<file path="src/rtl/scroll_lane_bank.sv">
// Bank of independent horizontal scroll followers, one per obstacle lane.
// Each lane steps on a divided move tick and either wraps or bounces at the screen edges.
module scroll_lane_bank #(
  parameter int LANES  = 4,
  parameter int POS_W  = 10,
  parameter int SPAN   = 640,
  parameter int STEP_W = 3,
  parameter int DIV_W  = 2
) (
  input  logic                      clk,
  input  logic                      rst_n,
  input  logic                      load,
  input  logic [LANES*POS_W-1:0]    start_pos,
  input  logic [LANES-1:0]          cfg_dir,
  input  logic [LANES*STEP_W-1:0]   cfg_step,
  input  logic [LANES*DIV_W-1:0]    cfg_div,
  input  logic [LANES-1:0]          cfg_bounce,
  input  logic                      move,
  input  logic                      freeze,
  output logic [LANES*POS_W-1:0]    pos,
  output logic [LANES-1:0]          dir_state,
  output logic [LANES-1:0]          edge_pulse
);

  // Arithmetic runs one bit wider so pos+step never overflows before the edge test.
  localparam logic [POS_W:0]   SPAN_X = (POS_W+1)'(SPAN);
  localparam logic [POS_W-1:0] LAST   = POS_W'(SPAN - 1);

  logic tick;
  assign tick = move & ~freeze & ~load;

  for (genvar g = 0; g < LANES; g++) begin : g_lane
    logic [POS_W-1:0] pos_q;
    logic             dir_q;
    logic             edge_q;
    logic [DIV_W-1:0] cnt_q;

    logic [POS_W:0]   cur;
    logic [POS_W:0]   step_x;
    logic [POS_W:0]   sum;
    logic [POS_W-1:0] nxt;
    logic             nxt_dir;
    logic             hit;
    logic [POS_W-1:0] load_val;
    logic             div_hit;

    assign div_hit = (cnt_q == cfg_div[g*DIV_W +: DIV_W]);

    always_comb begin
      cur      = {1'b0, pos_q};
      step_x   = (POS_W+1)'(cfg_step[g*STEP_W +: STEP_W]);
      sum      = cur + step_x;
      nxt      = pos_q;
      nxt_dir  = dir_q;
      hit      = 1'b0;
      load_val = start_pos[g*POS_W +: POS_W];
      if ({1'b0, start_pos[g*POS_W +: POS_W]} >= SPAN_X) begin
        load_val = LAST;
      end
      if (!dir_q) begin
        if (sum < SPAN_X) begin
          nxt = POS_W'(sum);
        end else begin
          hit = 1'b1;
          if (cfg_bounce[g]) begin
            nxt     = LAST;
            nxt_dir = 1'b1;
          end else begin
            nxt = POS_W'(sum - SPAN_X);
          end
        end
      end else begin
        if (cur >= step_x) begin
          nxt = POS_W'(cur - step_x);
        end else begin
          hit = 1'b1;
          if (cfg_bounce[g]) begin
            nxt     = '0;
            nxt_dir = 1'b0;
          end else begin
            nxt = POS_W'(cur + SPAN_X - step_x);
          end
        end
      end
    end

    // A lowered divider is not clamped: the counter keeps counting until it wraps to match.
    always_ff @(posedge clk or negedge rst_n) begin
      if (!rst_n) begin
        pos_q  <= '0;
        dir_q  <= 1'b0;
        edge_q <= 1'b0;
        cnt_q  <= '0;
      end else if (load) begin
        pos_q  <= load_val;
        dir_q  <= cfg_dir[g];
        edge_q <= 1'b0;
        cnt_q  <= '0;
      end else if (tick) begin
        if (!div_hit) begin
          cnt_q  <= cnt_q + 1'b1;
          edge_q <= 1'b0;
        end else begin
          cnt_q  <= '0;
          pos_q  <= nxt;
          dir_q  <= nxt_dir;
          edge_q <= hit;
        end
      end else begin
        edge_q <= 1'b0;
      end
    end

    assign pos[g*POS_W +: POS_W] = pos_q;
    assign dir_state[g]          = dir_q;
    assign edge_pulse[g]         = edge_q;
  end

endmodule

</file>
<file path="config.mk">
export PLATFORM = asap7
export DESIGN_NAME = scroll_lane_bank
export DESIGN_NICKNAME = d
export VERILOG_FILES = /design/src/rtl/scroll_lane_bank.sv
export SDC_FILE = /design/constraint.sdc
export NUM_CORES = 1
export LEC_CHECK = 0
export ABC_AREA = 1
export BUFFER_PORTS_ARGS = -buffer_cell BUFx2_ASAP7_75t_R
export CORE_ASPECT_RATIO = 1.1
export CORE_MARGIN = 1.5
export CORE_UTILIZATION = 55
export CORNER = TC
export CTS_CLUSTER_DIAMETER = 25
export DETAILED_ROUTE_END_ITERATION = 6
export GPL_TIMING_DRIVEN = 0
export MAX_ROUTING_LAYER = M5
export PLACE_DENSITY = 0.87
export SKIP_CTS_REPAIR_TIMING = 1
export SYNTH_ARGS = -nofsm -noshare
export SYNTH_HDL_FRONTEND = slang
export SYNTH_SLANG_ARGS = --single-unit
</file>
<file path="constraint.sdc">
# times in ps, capacitances in fF
create_clock -name clk -period 490 [get_ports clk]
set_clock_uncertainty 5 [all_clocks]
set_input_delay 24.5 -clock clk [delete_from_list [all_inputs] [get_ports clk]]
set_output_delay 24.5 -clock clk [all_outputs]
set_load 0.5 [all_outputs]
</file>
<file path="asap7_excerpts/config.mk">
# Excerpt of asap7/config.mk
# A value set with ?= is a default, which the design's own settings replace.
export DONT_USE_CELLS          = *x1p*_ASAP7* *xp*_ASAP7*
export DONT_USE_CELLS          += SDF* ICG*
export MIN_ROUTING_LAYER       ?= M2
export MIN_CLK_ROUTING_LAYER   ?= M4
export MAX_ROUTING_LAYER       ?= M7
</file>
<file path="asap7_excerpts/tech.lef">
# Excerpt of asap7/lef/asap7_tech_1x_201209.lef
LAYER M1
  TYPE ROUTING ;
  DIRECTION VERTICAL ;
  PITCH 0.036 ;
  WIDTH 0.018 ;
END M1
LAYER M2
  TYPE ROUTING ;
  DIRECTION HORIZONTAL ;
  WIDTH 0.018 ;
  PITCH 0.045 0.036 ;
END M2
LAYER M3
  TYPE ROUTING ;
  DIRECTION VERTICAL ;
  PITCH 0.036 ;
  WIDTH 0.018 ;
END M3
LAYER M4
  TYPE ROUTING ;
  DIRECTION HORIZONTAL ;
  PITCH 0.048 ;
  WIDTH 0.024 ;
END M4
LAYER M5
  TYPE ROUTING ;
  DIRECTION VERTICAL ;
  PITCH 0.048 ;
  WIDTH 0.024 ;
END M5
LAYER M6
  TYPE ROUTING ;
  DIRECTION HORIZONTAL ;
  PITCH 0.064 ;
  WIDTH 0.032 ;
END M6
LAYER M7
  TYPE ROUTING ;
  DIRECTION VERTICAL ;
  PITCH 0.064 ;
  WIDTH 0.032 ;
  TYPE ROUTING ;
  DIRECTION VERTICAL ;
END M7
# Excerpt of asap7/lef/asap7sc7p5t_28_R_1x_220121a.lef
SITE asap7sc7p5t
  CLASS CORE ;
  SIZE 0.054 BY 0.270 ;
END asap7sc7p5t
</file>
<file path="asap7_excerpts/setRC.tcl">
# Excerpt of asap7/setRC.tcl
# Resistance in kohm and capacitance in fF, per um of wire. Final timing uses extracted values instead.
set_layer_rc -layer M2 -resistance 4.62311E-02 -capacitance 1.84542E-01
set_layer_rc -layer M3 -resistance 3.63251E-02 -capacitance 1.53955E-01
set_layer_rc -layer M4 -resistance 2.03083E-02 -capacitance 1.89434E-01
set_layer_rc -layer M5 -resistance 1.93005E-02 -capacitance 1.71593E-01
set_layer_rc -layer M6 -resistance 1.18619E-02 -capacitance 1.76146E-01
set_layer_rc -layer M7 -resistance 1.25311E-02 -capacitance 1.47030E-01
set_wire_rc -signal -resistance 3.23151E-02 -capacitance 1.73323E-01
set_wire_rc -clock -resistance 5.13971E-02 -capacitance 1.44549E-01
</file>
<file path="asap7_excerpts/cells.lib">
/* Parts of the Liberty data used for synthesis and timing (excerpt, values as in the source). It
   holds, for a selection of cell families, the type with the most total area after synthesis of the
   first run. It also covers part of the worst setup path after layout of the first run. Some of
   that path's arcs have their delay table, with only the index points near the path's slews and
   loads. Of an arc's conditions, only those that set its delay on the path are kept. All files have
   the units and conditions of the first. Everything else is left out. */
/* asap7/lib/NLDM/asap7sc7p5t_OA_RVT_TT_nldm_211120.lib.gz */
library (asap7sc7p5t_OA_RVT_TT_nldm_211120) {
  delay_model : table_lookup;
  capacitive_load_unit (1,ff);
  leakage_power_unit : "1pW";
  time_unit : "1ps";
  voltage_unit : "1V";
  nom_temperature : 25;
  nom_voltage : 0.7;
  operating_conditions (PVT_0P7V_25C) {
    process : 1;
    temperature : 25;
    voltage : 0.7;
  }
  cell (OAI21x1_ASAP7_75t_R) {
    area : 0.11664;
    leakage_power () {
      value : 140.085;
    }
    pin (Y) {
      direction : output;
      function : "(!A1 * !A2) + (!B)";
    }
    pin (A1) {
      direction : input;
      capacitance : 1.1124;
      rise_capacitance : 1.1124;
      fall_capacitance : 1.09705;
    }
    pin (A2) {
      direction : input;
      capacitance : 0.952497;
      rise_capacitance : 0.952497;
      fall_capacitance : 0.952422;
    }
    pin (B) {
      direction : input;
      capacitance : 1.25069;
      rise_capacitance : 1.24855;
      fall_capacitance : 1.25069;
    }
  }
}
/* asap7/lib/NLDM/asap7sc7p5t_SEQ_RVT_TT_nldm_220123.lib */
library (asap7sc7p5t_SEQ_RVT_TT_nldm_220123) {
  cell (DFFASRHQNx1_ASAP7_75t_R) {
    area : 0.37908;
    leakage_power () {
      value : 288.555;
    }
    pin (QN) {
      direction : output;
      function : "IQN";
    }
    pin (CLK) {
      direction : input;
      capacitance : 0.462899;
      rise_capacitance : 0.462899;
      fall_capacitance : 0.461096;
    }
    pin (D) {
      direction : input;
      capacitance : 0.561679;
      rise_capacitance : 0.561679;
      fall_capacitance : 0.558755;
    }
    pin (RESETN) {
      direction : input;
      capacitance : 0.73979;
      rise_capacitance : 0.73979;
      fall_capacitance : 0.737324;
    }
    pin (SETN) {
      direction : input;
      capacitance : 1.07945;
      rise_capacitance : 1.07724;
      fall_capacitance : 1.07945;
    }
    ff (IQN,IQNN) {
      clear : "!SETN";
      clocked_on : "CLK";
      next_state : "!D";
      preset : "!RESETN";
    }
  }
}
/* asap7/lib/NLDM/asap7sc7p5t_SIMPLE_RVT_TT_nldm_211120.lib.gz */
library (asap7sc7p5t_SIMPLE_RVT_TT_nldm_211120) {
  lu_table_template (delay_template_7x7_x1) {
    variable_1 : input_net_transition;
    variable_2 : total_output_net_capacitance;
  }
  cell (AND2x2_ASAP7_75t_R) {
    area : 0.08748;
    pin (Y) {
      direction : output;
      function : "(A * B)";
      timing () {
        related_pin : "A";
        timing_sense : positive_unate;
        timing_type : combinational;
        cell_fall (delay_template_7x7_x1) {
          index_1 ("40, 80");
          index_2 ("1.44, 2.88");
          values ( \
            "32.0602, 35.2617", \
            "42.0096, 45.4473" \
          );
        }
      }
    }
    pin (A) {
      direction : input;
      capacitance : 0.483326;
      rise_capacitance : 0.483326;
      fall_capacitance : 0.470103;
    }
    pin (B) {
      direction : input;
      capacitance : 0.526322;
      rise_capacitance : 0.526025;
      fall_capacitance : 0.526322;
    }
  }
  cell (FAx1_ASAP7_75t_R) {
    area : 0.20412;
    pin (CON) {
      direction : output;
      function : "(!A * !B) + (!A * !CI) + (!B * !CI)";
      timing () {
        related_pin : "CI";
        timing_sense : negative_unate;
        timing_type : combinational;
        when : "(!A * B)";
        cell_rise (delay_template_7x7_x1) {
          index_1 ("10, 20");
          index_2 ("1.44, 2.88, 5.76");
          values ( \
            "25.8776, 37.3081, 60.1437", \
            "28.9828, 40.3977, 63.193" \
          );
        }
      }
    }
    pin (SN) {
      direction : output;
      function : "(A * B * !CI) + (A * !B * CI) + (!A * B * CI) + (!A * !B * !CI)";
    }
    pin (A) {
      direction : input;
      capacitance : 1.82696;
      rise_capacitance : 1.82329;
      fall_capacitance : 1.82696;
    }
    pin (B) {
      direction : input;
      capacitance : 1.99671;
      rise_capacitance : 1.99586;
      fall_capacitance : 1.99671;
    }
    pin (CI) {
      direction : input;
      capacitance : 1.49446;
      rise_capacitance : 1.4923;
      fall_capacitance : 1.49446;
    }
  }
  cell (NAND2x1_ASAP7_75t_R) {
    area : 0.08748;
    leakage_power () {
      value : 91.2355;
    }
    pin (Y) {
      direction : output;
      function : "(!A) + (!B)";
      timing () {
        related_pin : "B";
        timing_sense : negative_unate;
        timing_type : combinational;
        cell_rise (delay_template_7x7_x1) {
          index_1 ("20, 40, 80, 160");
          index_2 ("0.72, 1.44, 2.88");
          values ( \
            "13.3084, 16.7799, 22.6515", \
            "17.7759, 22.5123, 29.8862", \
            "24.1527, 30.6965, 40.686", \
            "33.4962, 42.2914, 56.0224" \
          );
        }
      }
    }
    pin (A) {
      direction : input;
      capacitance : 0.990183;
      rise_capacitance : 0.990183;
      fall_capacitance : 0.953971;
    }
    pin (B) {
      direction : input;
      capacitance : 0.990331;
      rise_capacitance : 0.988843;
      fall_capacitance : 0.990331;
    }
  }
  cell (OR4x1_ASAP7_75t_R) {
    area : 0.10206;
    pin (Y) {
      direction : output;
      function : "(A) + (B) + (C) + (D)";
      timing () {
        related_pin : "A";
        timing_sense : positive_unate;
        timing_type : combinational;
        cell_rise (delay_template_7x7_x1) {
          index_1 ("10, 20, 40");
          index_2 ("1.44, 2.88");
          values ( \
            "18.2426, 24.071", \
            "21.1593, 26.9953", \
            "25.084, 31.0253" \
          );
        }
      }
    }
    pin (A) {
      direction : input;
      capacitance : 0.596175;
      rise_capacitance : 0.596175;
      fall_capacitance : 0.592498;
    }
    pin (B) {
      direction : input;
      capacitance : 0.551855;
      rise_capacitance : 0.541074;
      fall_capacitance : 0.551855;
    }
    pin (C) {
      direction : input;
      capacitance : 0.547777;
      rise_capacitance : 0.537029;
      fall_capacitance : 0.547777;
    }
    pin (D) {
      direction : input;
      capacitance : 0.567232;
      rise_capacitance : 0.554792;
      fall_capacitance : 0.567232;
    }
  }
}
</file>
The excerpt's cells in the synthesized netlist of the first run:

Instances and area
* DFFASRHQNx1: count 56, area 21.228 um^2
* OAI21x1: count 111, area 12.947 um^2
* NAND2x1: count 82, area 7.173 um^2
* AND2x2: count 39, area 3.412 um^2
* FAx1: count 13, area 2.654 um^2
* OR4x1: count 3, area 0.306 um^2
* other types (35): count 439, area 41.728 um^2
* all cells: count 743, area 89.448 um^2

Worst setup path after layout of the first run, arc by arc:

With extracted wires. A load is pins plus wire; the timer also models wire resistance, so a delay can differ from the table's value at that load.

* path kind: register -> register
* clock arrival at the launching flip-flop: 61.8 ps

Arc by arc
* DFFASRHQNx1: timing arc CLK->QN, edges rise->fall, input wire delay 0.0 ps, slew at the input 32.5 ps, fanout 4, output load 3.46 fF, arc delay 78.4 ps, arrival at the output 140.2 ps
* AND2x2: timing arc A->Y, edges fall->fall, input wire delay 0.3 ps, slew at the input 42.8 ps, fanout 1, output load 1.64 fF, arc delay 33.1 ps, arrival at the output 173.6 ps
* FAx1: timing arc CI->CON, edges fall->rise, input wire delay 0.2 ps, slew at the input 11.6 ps, fanout 1, output load 1.68 fF, arc delay 28.2 ps, arrival at the output 202.0 ps
* FAx1: timing arc CI->CON, edges rise->fall, input wire delay 0.1 ps, slew at the input 52.9 ps, fanout 2, output load 2.18 fF, arc delay 37.4 ps, arrival at the output 239.5 ps
* NAND2x1: timing arc B->Y, edges fall->rise, input wire delay 0.1 ps, slew at the input 46.5 ps, fanout 2, output load 2.50 fF, arc delay 29.5 ps, arrival at the output 269.1 ps
* NOR2x1: timing arc B->Y, edges rise->fall, input wire delay 0.3 ps, slew at the input 34.2 ps, fanout 2, output load 2.18 fF, arc delay 21.3 ps, arrival at the output 290.7 ps
* NAND2x1: timing arc B->Y, edges fall->rise, input wire delay 0.2 ps, slew at the input 26.8 ps, fanout 3, output load 2.82 fF, arc delay 24.7 ps, arrival at the output 315.6 ps
* OR4x1: timing arc A->Y, edges rise->rise, input wire delay 0.2 ps, slew at the input 37.9 ps, fanout 3, output load 2.82 fF, arc delay 30.2 ps, arrival at the output 346.1 ps
* NOR2x1: timing arc B->Y, edges rise->fall, input wire delay 0.2 ps, slew at the input 29.0 ps, fanout 4, output load 3.16 fF, arc delay 23.5 ps, arrival at the output 369.8 ps
* AO21x1: timing arc A1->Y, edges fall->fall, input wire delay 0.4 ps, slew at the input 30.4 ps, fanout 1, output load 0.59 fF, arc delay 26.7 ps, arrival at the output 396.9 ps
* BUFx2: timing arc A->Y, edges fall->fall, input wire delay 0.0 ps, slew at the input 9.3 ps, fanout 7, output load 8.00 fF, arc delay 31.7 ps, arrival at the output 428.6 ps
* OAI21x1: timing arc A2->Y, edges fall->rise, input wire delay 0.4 ps, slew at the input 32.9 ps, fanout 1, output load 1.10 fF, arc delay 18.3 ps, arrival at the output 447.3 ps
* NOR2x1: timing arc B->Y, edges rise->fall, input wire delay 0.1 ps, slew at the input 20.8 ps, fanout 1, output load 1.15 fF, arc delay 13.7 ps, arrival at the output 461.1 ps
* OAI21x1: timing arc A2->Y, edges fall->rise, input wire delay 0.1 ps, slew at the input 26.1 ps, fanout 1, output load 0.87 fF, arc delay 15.9 ps, arrival at the output 477.1 ps

* arrival: 477.1 ps
* required time: 532.6 ps
* slack: 55.4 ps

==> results of run 1 <==
==> cell families after synthesis <==
kind of cell	count (synthesis)	synth area share, %
buf+inv	148	9.16
compound gates	236	29.9
simple gates	248	26.9
flops	56	23.7
fa+ha+maj	15	3.26
xor+xnor	39	6.99
other cells	1	0.0489
==> metal layers <==
layer  share of wire, %  global-route usage, %  wire length (µm)  vias to the layer above
M3                   50                   19.3               975                      392
M6                    0                      -                 0                        0
M4                  8.2                   2.40               162                       71
M2                   37                   21.3               729                     3872
M7                    0                      -                 0                        -
M1                    -                      -                 -                     2810
M5                  4.9                   2.86                97                        0
==> path summary, 6_finish.rpt <==
check | start | endpoint | slack (ps) | cells past startpoint
max | g_lane[3].pos_q[0]$_DFFE_PN0P_ | g_lane[3].pos_q[3]$_DFFE_PN0P_ | 55 | 13
min reg2reg | g_lane[1].pos_q[0]$_DFFE_PN0P_ | g_lane[1].pos_q[0]$_DFFE_PN0P_ | 60 | 1
max reg2reg | g_lane[3].pos_q[0]$_DFFE_PN0P_ | g_lane[3].pos_q[3]$_DFFE_PN0P_ | 55 | 13
max in group asynchronous | rst_n | g_lane[2].pos_q[3]$_DFFE_PN0P_ | 419 | 1
min in group asynchronous | rst_n | g_lane[3].pos_q[5]$_DFFE_PN0P_ | 3 | 1
min | move | g_lane[0].edge_q$_DFF_PN0_ | 2 | 3
==> stage by stage <==
step | setup slack, ps | instance area, µm² | std cells | hold WS, ps
2_1_floorplan | 87.8 | 91.9 | 798 | -1.66
3_3_place_gp | 62.0 | 103 | 1016 | 45.6
3_5_place_dp | 57.8 | 103 | 1016 | 45.7
4_1_cts | 59.0 | 104 | 1024 | -28.9
5_1_grt | 42.7 | 108 | 1077 | 0.465
6_report | 55.4 | 108 | 1077 | 2.09
==> critical path: stages, from the launching register on <==
cell and delay [ps]:
DFFASRHQNx1 78, AND2x2 33, FAx1 28, FAx1 37
NAND2x1 29, NOR2x1 21, NAND2x1 25, OR4x1 30
NOR2x1 24, AO21x1 27, BUFx2 32, OAI21x1 18
NOR2x1 14, OAI21x1 16
==> registers in the layout, indices dropped and copies added (netlist names) <==
name           count
g_lane.pos_q      40
g_lane.cnt_q       8
g_lane.dir_q       4
g_lane.edge_q      4
==> cell usage after synthesis (all sizes together), types with 7 or more instances <==
cell / number
OR2: 10
XOR2: 33
BUF: 40
AND3: 18
NAND2: 87
AOI21: 41
OAI21: 111
AND2: 40
AND4: 7
OR3: 17
INV: 108
AO21: 35
NOR2: 45
OA21: 26
OAI22: 10
DFFASRHQN: 56
NAND3: 11
FA: 13
==> layout by cell type, fill, tap and decap left out, types with 13 or more instances in the layout <==
cell type / count
TIEHIx1: 56
FAx1: 13
XOR2x2: 33
INVx2: 13
OAI21x1: 111
AND2x2: 39
AO21x1: 35
BUFx2: 204
INVx1: 90
NAND2x1: 82
DFFASRHQNx1: 56
OR3x1: 17
NOR2x1: 42
AND3x1: 17
OA21x2: 26
AOI21x1: 41
==> power breakdown <==
group          switching [mW]  internal (mW)
Clock                  0.0491         0.0221
Combinational           0.409          0.335
Sequential             0.0638          0.186
==> cell type report <==
class	count	area, µm²
Buffer	40	3.08
Clock buffer	5	0.510
Clock inverter	3	0.277
Fill cell	919	51.9
Inverter	108	5.12
Multi-Input combinational cell	538	60.0
Sequential cell	56	21.2
Tap cell	98	2.86
Tie cell	56	2.45
Timing Repair Buffer	173	12.6
==> out/qor.txt, run 1 <==
Status -> complete, no violations
Global-route wire length before repair -> 3070 µm
Top Ports -> 121
Max Clk Rate -> 2300 MHz
Area share of the largest cell type after synthesis -> 23.7%
Share of cells above drive strength 1 -> 38.0%
Pwr dens -> 9850 nW/µm²
Vias in the first global route -> 6535
Gr usage total -> 12.3%
Distinct cell type count after synthesis -> 41
Final Max Tran Viols -> 0
Synthesized instance count -> 743
Fin nets -> 1064
Fin crit share -> 88.7%
Tmin final -> 435 ps
Worst min-delay path category -> input port to register
Post-Route WL -> 1970 µm
Max-Cap Viols -> 0
Final Hold Viols -> 0
Register area share after synthesis -> 23.7%
Ant. Diodes -> 0
Synth area leader -> DFFASRHQNx1
Post-layout util -> 67.6%
Root buffer cell -> BUFx4
Largest fanout on the critical path -> 7
FF+latch count, synth -> 56
Peak supply drop -> 2490 µV
Crit path kind -> register to register
Worst-Skew Late Latency -> 64 ps
Final setup violating endpoints -> 0
Syn Area/Cell -> 0.120 µm²
Die width -> 15.2 µm
Pre-antenna DRT Iters -> 3
CTS tree -> done
Critical Path RT -> 533 ps
Dpl hpwl -> 1550 µm
Max clock buf depth -> 2
Vias -> 7145
PnR Total Power -> 1.06 mW
Total gr overflow -> 0
Largest net degree at the start of global routing -> 57
Async set-or-reset flop fraction in the synthesized netlist -> 100%
DR iter-0 viols -> 135
Clk sinks -> 56
RSZ-0062 raised after global routing -> false
Area Overhead vs Synth -> 20.9%
Routability cong. -> 0.577
CP endpoint kind -> register
Setup TNS -> 0 ps
Synth Warn # -> 1
Worst rel slew slack -> 16.8%
I/O Buffers -> 120
Main flop type after synthesis -> DFFASRHQNx1
DIE AREA -> 248 µm²
Setup crit start kind -> register
Die Y -> 16.4 µm
Synth top area cells -> DFFASRHQNx1 (24%), OAI21x1 (14%), NAND2x1 (8.0%)
Core ar. -> 160 µm²
Worst slew pin tran -> 266 ps
Initial Utilization -> 55.9%
# DRC -> 0
H-tree levels -> 2
Clock-pin slew on the worst setup and hold paths -> 35 ps
Vias/cell -> 6.63
Lkg Pwr -> 72.1 nW
Critical Path AT -> 477 ps
Mapped Area -> 89.4 µm²
# rows -> 49
CTS buffer count -> 5
Antenna viol nets, final -> 0
WL per Instance -> 1.82 µm
Power figures use the tool's default switching activity.
==> run 2, diff against run 1 <==
--- a/config.mk
+++ b/config.mk
@@ -5,7 +5,6 @@
 export SDC_FILE = /design/constraint.sdc
 export NUM_CORES = 1
 export LEC_CHECK = 0
-export ABC_AREA = 1
 export BUFFER_PORTS_ARGS = -buffer_cell BUFx2_ASAP7_75t_R
 export CORE_ASPECT_RATIO = 1.1
 export CORE_MARGIN = 1.5
==> run 2 against run 1 <==
Critical path depth is 3 lower. Count of clock-buffer cells in the layout is 2 higher. Sequential share of layout area is 0.91 points higher. Synthesized area is 4.5% lower. Synthesized cell count is 5.7% lower. Global-route usage is 0.64 points higher. Wire length is 4.5% higher. Highest routed layer unchanged.
==> out/qor.txt, run 2 <==
Status -> complete, no violations
Finished Layout Cells -> 1021
Worst path max stage delay -> 74 ps
FF+latch area -> 21.2 µm²
Worst-Skew Late Latency -> 62 ps
CTS buffer count -> 5
Reg2reg setup slack -> 54 ps
Final Hold Viols -> 0
Setup TNS -> 0 ps
Max clock buf depth -> 2
Mapped Area -> 85.5 µm²
Dpl hpwl -> 1540 µm
Final WS setup -> 53.7 ps
Tmin final -> 436 ps
Antenna viol nets, final -> 0
Final Cell Area -> 103 µm²
Largest net degree at the start of global routing -> 57
Multi-input logic area -> 56.0 µm²
Dpl ws -> 54.9 ps
Area share of the largest cell type after synthesis -> 24.8%
Pwr dens -> 6570 nW/µm²
Initial Utilization -> 56.9%
CP endpoint kind -> register
Async set-or-reset flop fraction in the synthesized netlist -> 100%
FF-to-FF path depth -> 10
Main flop type after synthesis -> DFFASRHQNx1
Largest fanout on the critical path -> 6
Register area share after synthesis -> 24.8%
Critical Path AT -> 495 ps
RSZ-0062 raised after global routing -> false
Max Clk Rate -> 2290 MHz
Count leader, synth -> INVx1
Routability cong. -> 0.558
# rows -> 47
Fillers -> 824
Distinct cell type count after synthesis -> 42
Hold WS -> 0.834 ps
Die width -> 14.9 µm
Clock-pin slew on the worst setup and hold paths -> 33 ps
DP Area -> 99.2 µm²
Final Max Tran Viols -> 0
Placed Instances -> 968
DR iter-0 viols -> 181
Synth area leader -> DFFASRHQNx1
Clk sinks -> 56
Number of flip-flops in the largest register -> 40
Peak supply drop -> 2160 µV
Worst slew pin tran -> 255 ps
Worst min-delay path category -> input port to register
Syn Area/Cell -> 0.122 µm²
CTS tree -> done
Worst rel slew slack -> 20.4%
Post-layout util -> 68.9%
Setup crit start kind -> register
# DRC -> 0
FF+latch count, synth -> 56
Lkg Pwr -> 70.7 nW
Vias in the first global route -> 6688
Global-route wire length before repair -> 3170 µm
Slowest library cell on the worst path -> DFFASRHQNx1
Commonest cells post-synth -> INVx1 (87), DFFASRHQNx1 (56), BUFx2 (52)
Vias -> 7446
DIE AREA -> 239 µm²
Vias/cell -> 7.29
Synthesized instance count -> 701
WL per Instance -> 2.01 µm
Max-Cap Viols -> 0
Gr usage total -> 12.9%
Total gr overflow -> 0
Pre-antenna DRT Iters -> 3
I/O Buffers -> 118
Worst Hold Depth -> 4
Crit-path cells -> AND2x2 -> FAx1 -> FAx1 -> AND5x1 -> AND3x1 -> AND3x1 -> NOR2x1 -> AO32x1 -> OA222x2 -> AO21x1
Critical Path RT -> 549 ps
Fin nets -> 1012
Die Y -> 16.1 µm
Synth Warn # -> 1
Top reg by flops -> g_lane.pos_q
Ant. Diodes -> 0
Most frequent cells in the layout -> BUFx2 (216), INVx1 (87), DFFASRHQNx1 (56), TIEHIx1 (56), OA21x2 (45)
Crit path kind -> register to register
Synth top area cells -> DFFASRHQNx1 (25%), XNOR2x2 (5.8%), OA21x2 (5.4%)
Biggest regs -> g_lane.pos_q (40), g_lane.cnt_q (8)
H-tree levels -> 2
Share of cells above drive strength 1 -> 44.7%
Area Overhead vs Synth -> 20.9%
Core ar. -> 150 µm²
Post-Route WL -> 2050 µm
Root buffer cell -> BUFx4
Final setup violating endpoints -> 0
Fin crit share -> 89.0%
PnR Total Power -> 678 µW
Most common cell after layout, fill and taps aside -> BUFx2
Top Ports -> 121
[run 2: cell count changes in the layout (fill, tap and decap cells not counted), sizes merged, moves of 18 or more]
cell	previous run	this run
AND3	18	44
AOI21	41	14
INV	111	93
NAND2	87	26
NOR2	45	24
OA21	26	45
OA211	4	26
OAI21	111	22
OR3	17	36
XNOR2	6	31
XOR2	33	10
[run 2: cells by family (layout without fill, tap and decap cells)]
| logic type | count (synthesis) | count (layout) | share of synthesized area, % |
|---|---|---|---|
| flip-flops | 56 | 56 | 24.8 |
| AND/OR/NAND/NOR | 223 | 223 | 23.9 |
| XOR/XNOR | 41 | 41 | 7.69 |
| AO/OA/AOI/OAI | 217 | 217 | 30.2 |
| buffers and inverters | 146 | 317 | 9.61 |
| adder cells (fa/ha/maj) | 17 | 17 | 3.72 |
| other | 1 | 56 | 0.0512 |
[run 2: layer usage]
layer  GRT usage [%]  vias up  routed length (µm)  part of all wire (%)
M1                 -     2836                   -                     -
M2              22.9     4039                 744                    36
M3              19.8      494                1020                    50
M4              2.34       77                 194                   9.4
M5              3.41        0                  96                   4.7
M6                 -        0                   0                     0
M7                 -        -                   0                     0
[run 2: worst paths after layout]
path | from | endpoint
max in group asynchronous | rst_n | g_lane[1].pos_q[2]$_DFFE_PN0P_
min in group asynchronous | rst_n | g_lane[2].pos_q[3]$_DFFE_PN0P_
min | start_pos[39] | g_lane[3].pos_q[9]$_DFFE_PN0P_
max | g_lane[3].pos_q[0]$_DFFE_PN0P_ | g_lane[3].pos_q[5]$_DFFE_PN0P_
max reg2reg | g_lane[3].pos_q[0]$_DFFE_PN0P_ | g_lane[3].pos_q[5]$_DFFE_PN0P_
min reg2reg | g_lane[1].pos_q[4]$_DFFE_PN0P_ | g_lane[1].pos_q[4]$_DFFE_PN0P_
[run 2: area by class of cell]
class                      count  share of cell area [%]
multi-input combinational    498                    54.2
sequential                    56                    20.5
timing repair buffer         163                    11.5
inverter                      92                    3.99
buffer                        54                    3.95
tap                           94                    2.65
tie                           56                    2.37
clock buffer                   7                   0.762
clock inverter                 1                  0.0705
[run 2: worst max-delay path: cells and delay by family (launching register included)]
family          cells  cell delay, ps
fa+ha+maj           2              72
compound gates      3              93
flops               1              74
simple gates        5             191
[run 2: report_power, final]
part,internal (mW),leakage (nW),switching [mW]
combinational,0.220,60.1,0.209
sequential,0.145,9.53,0.0278
clock,0.0301,1.05,0.0475
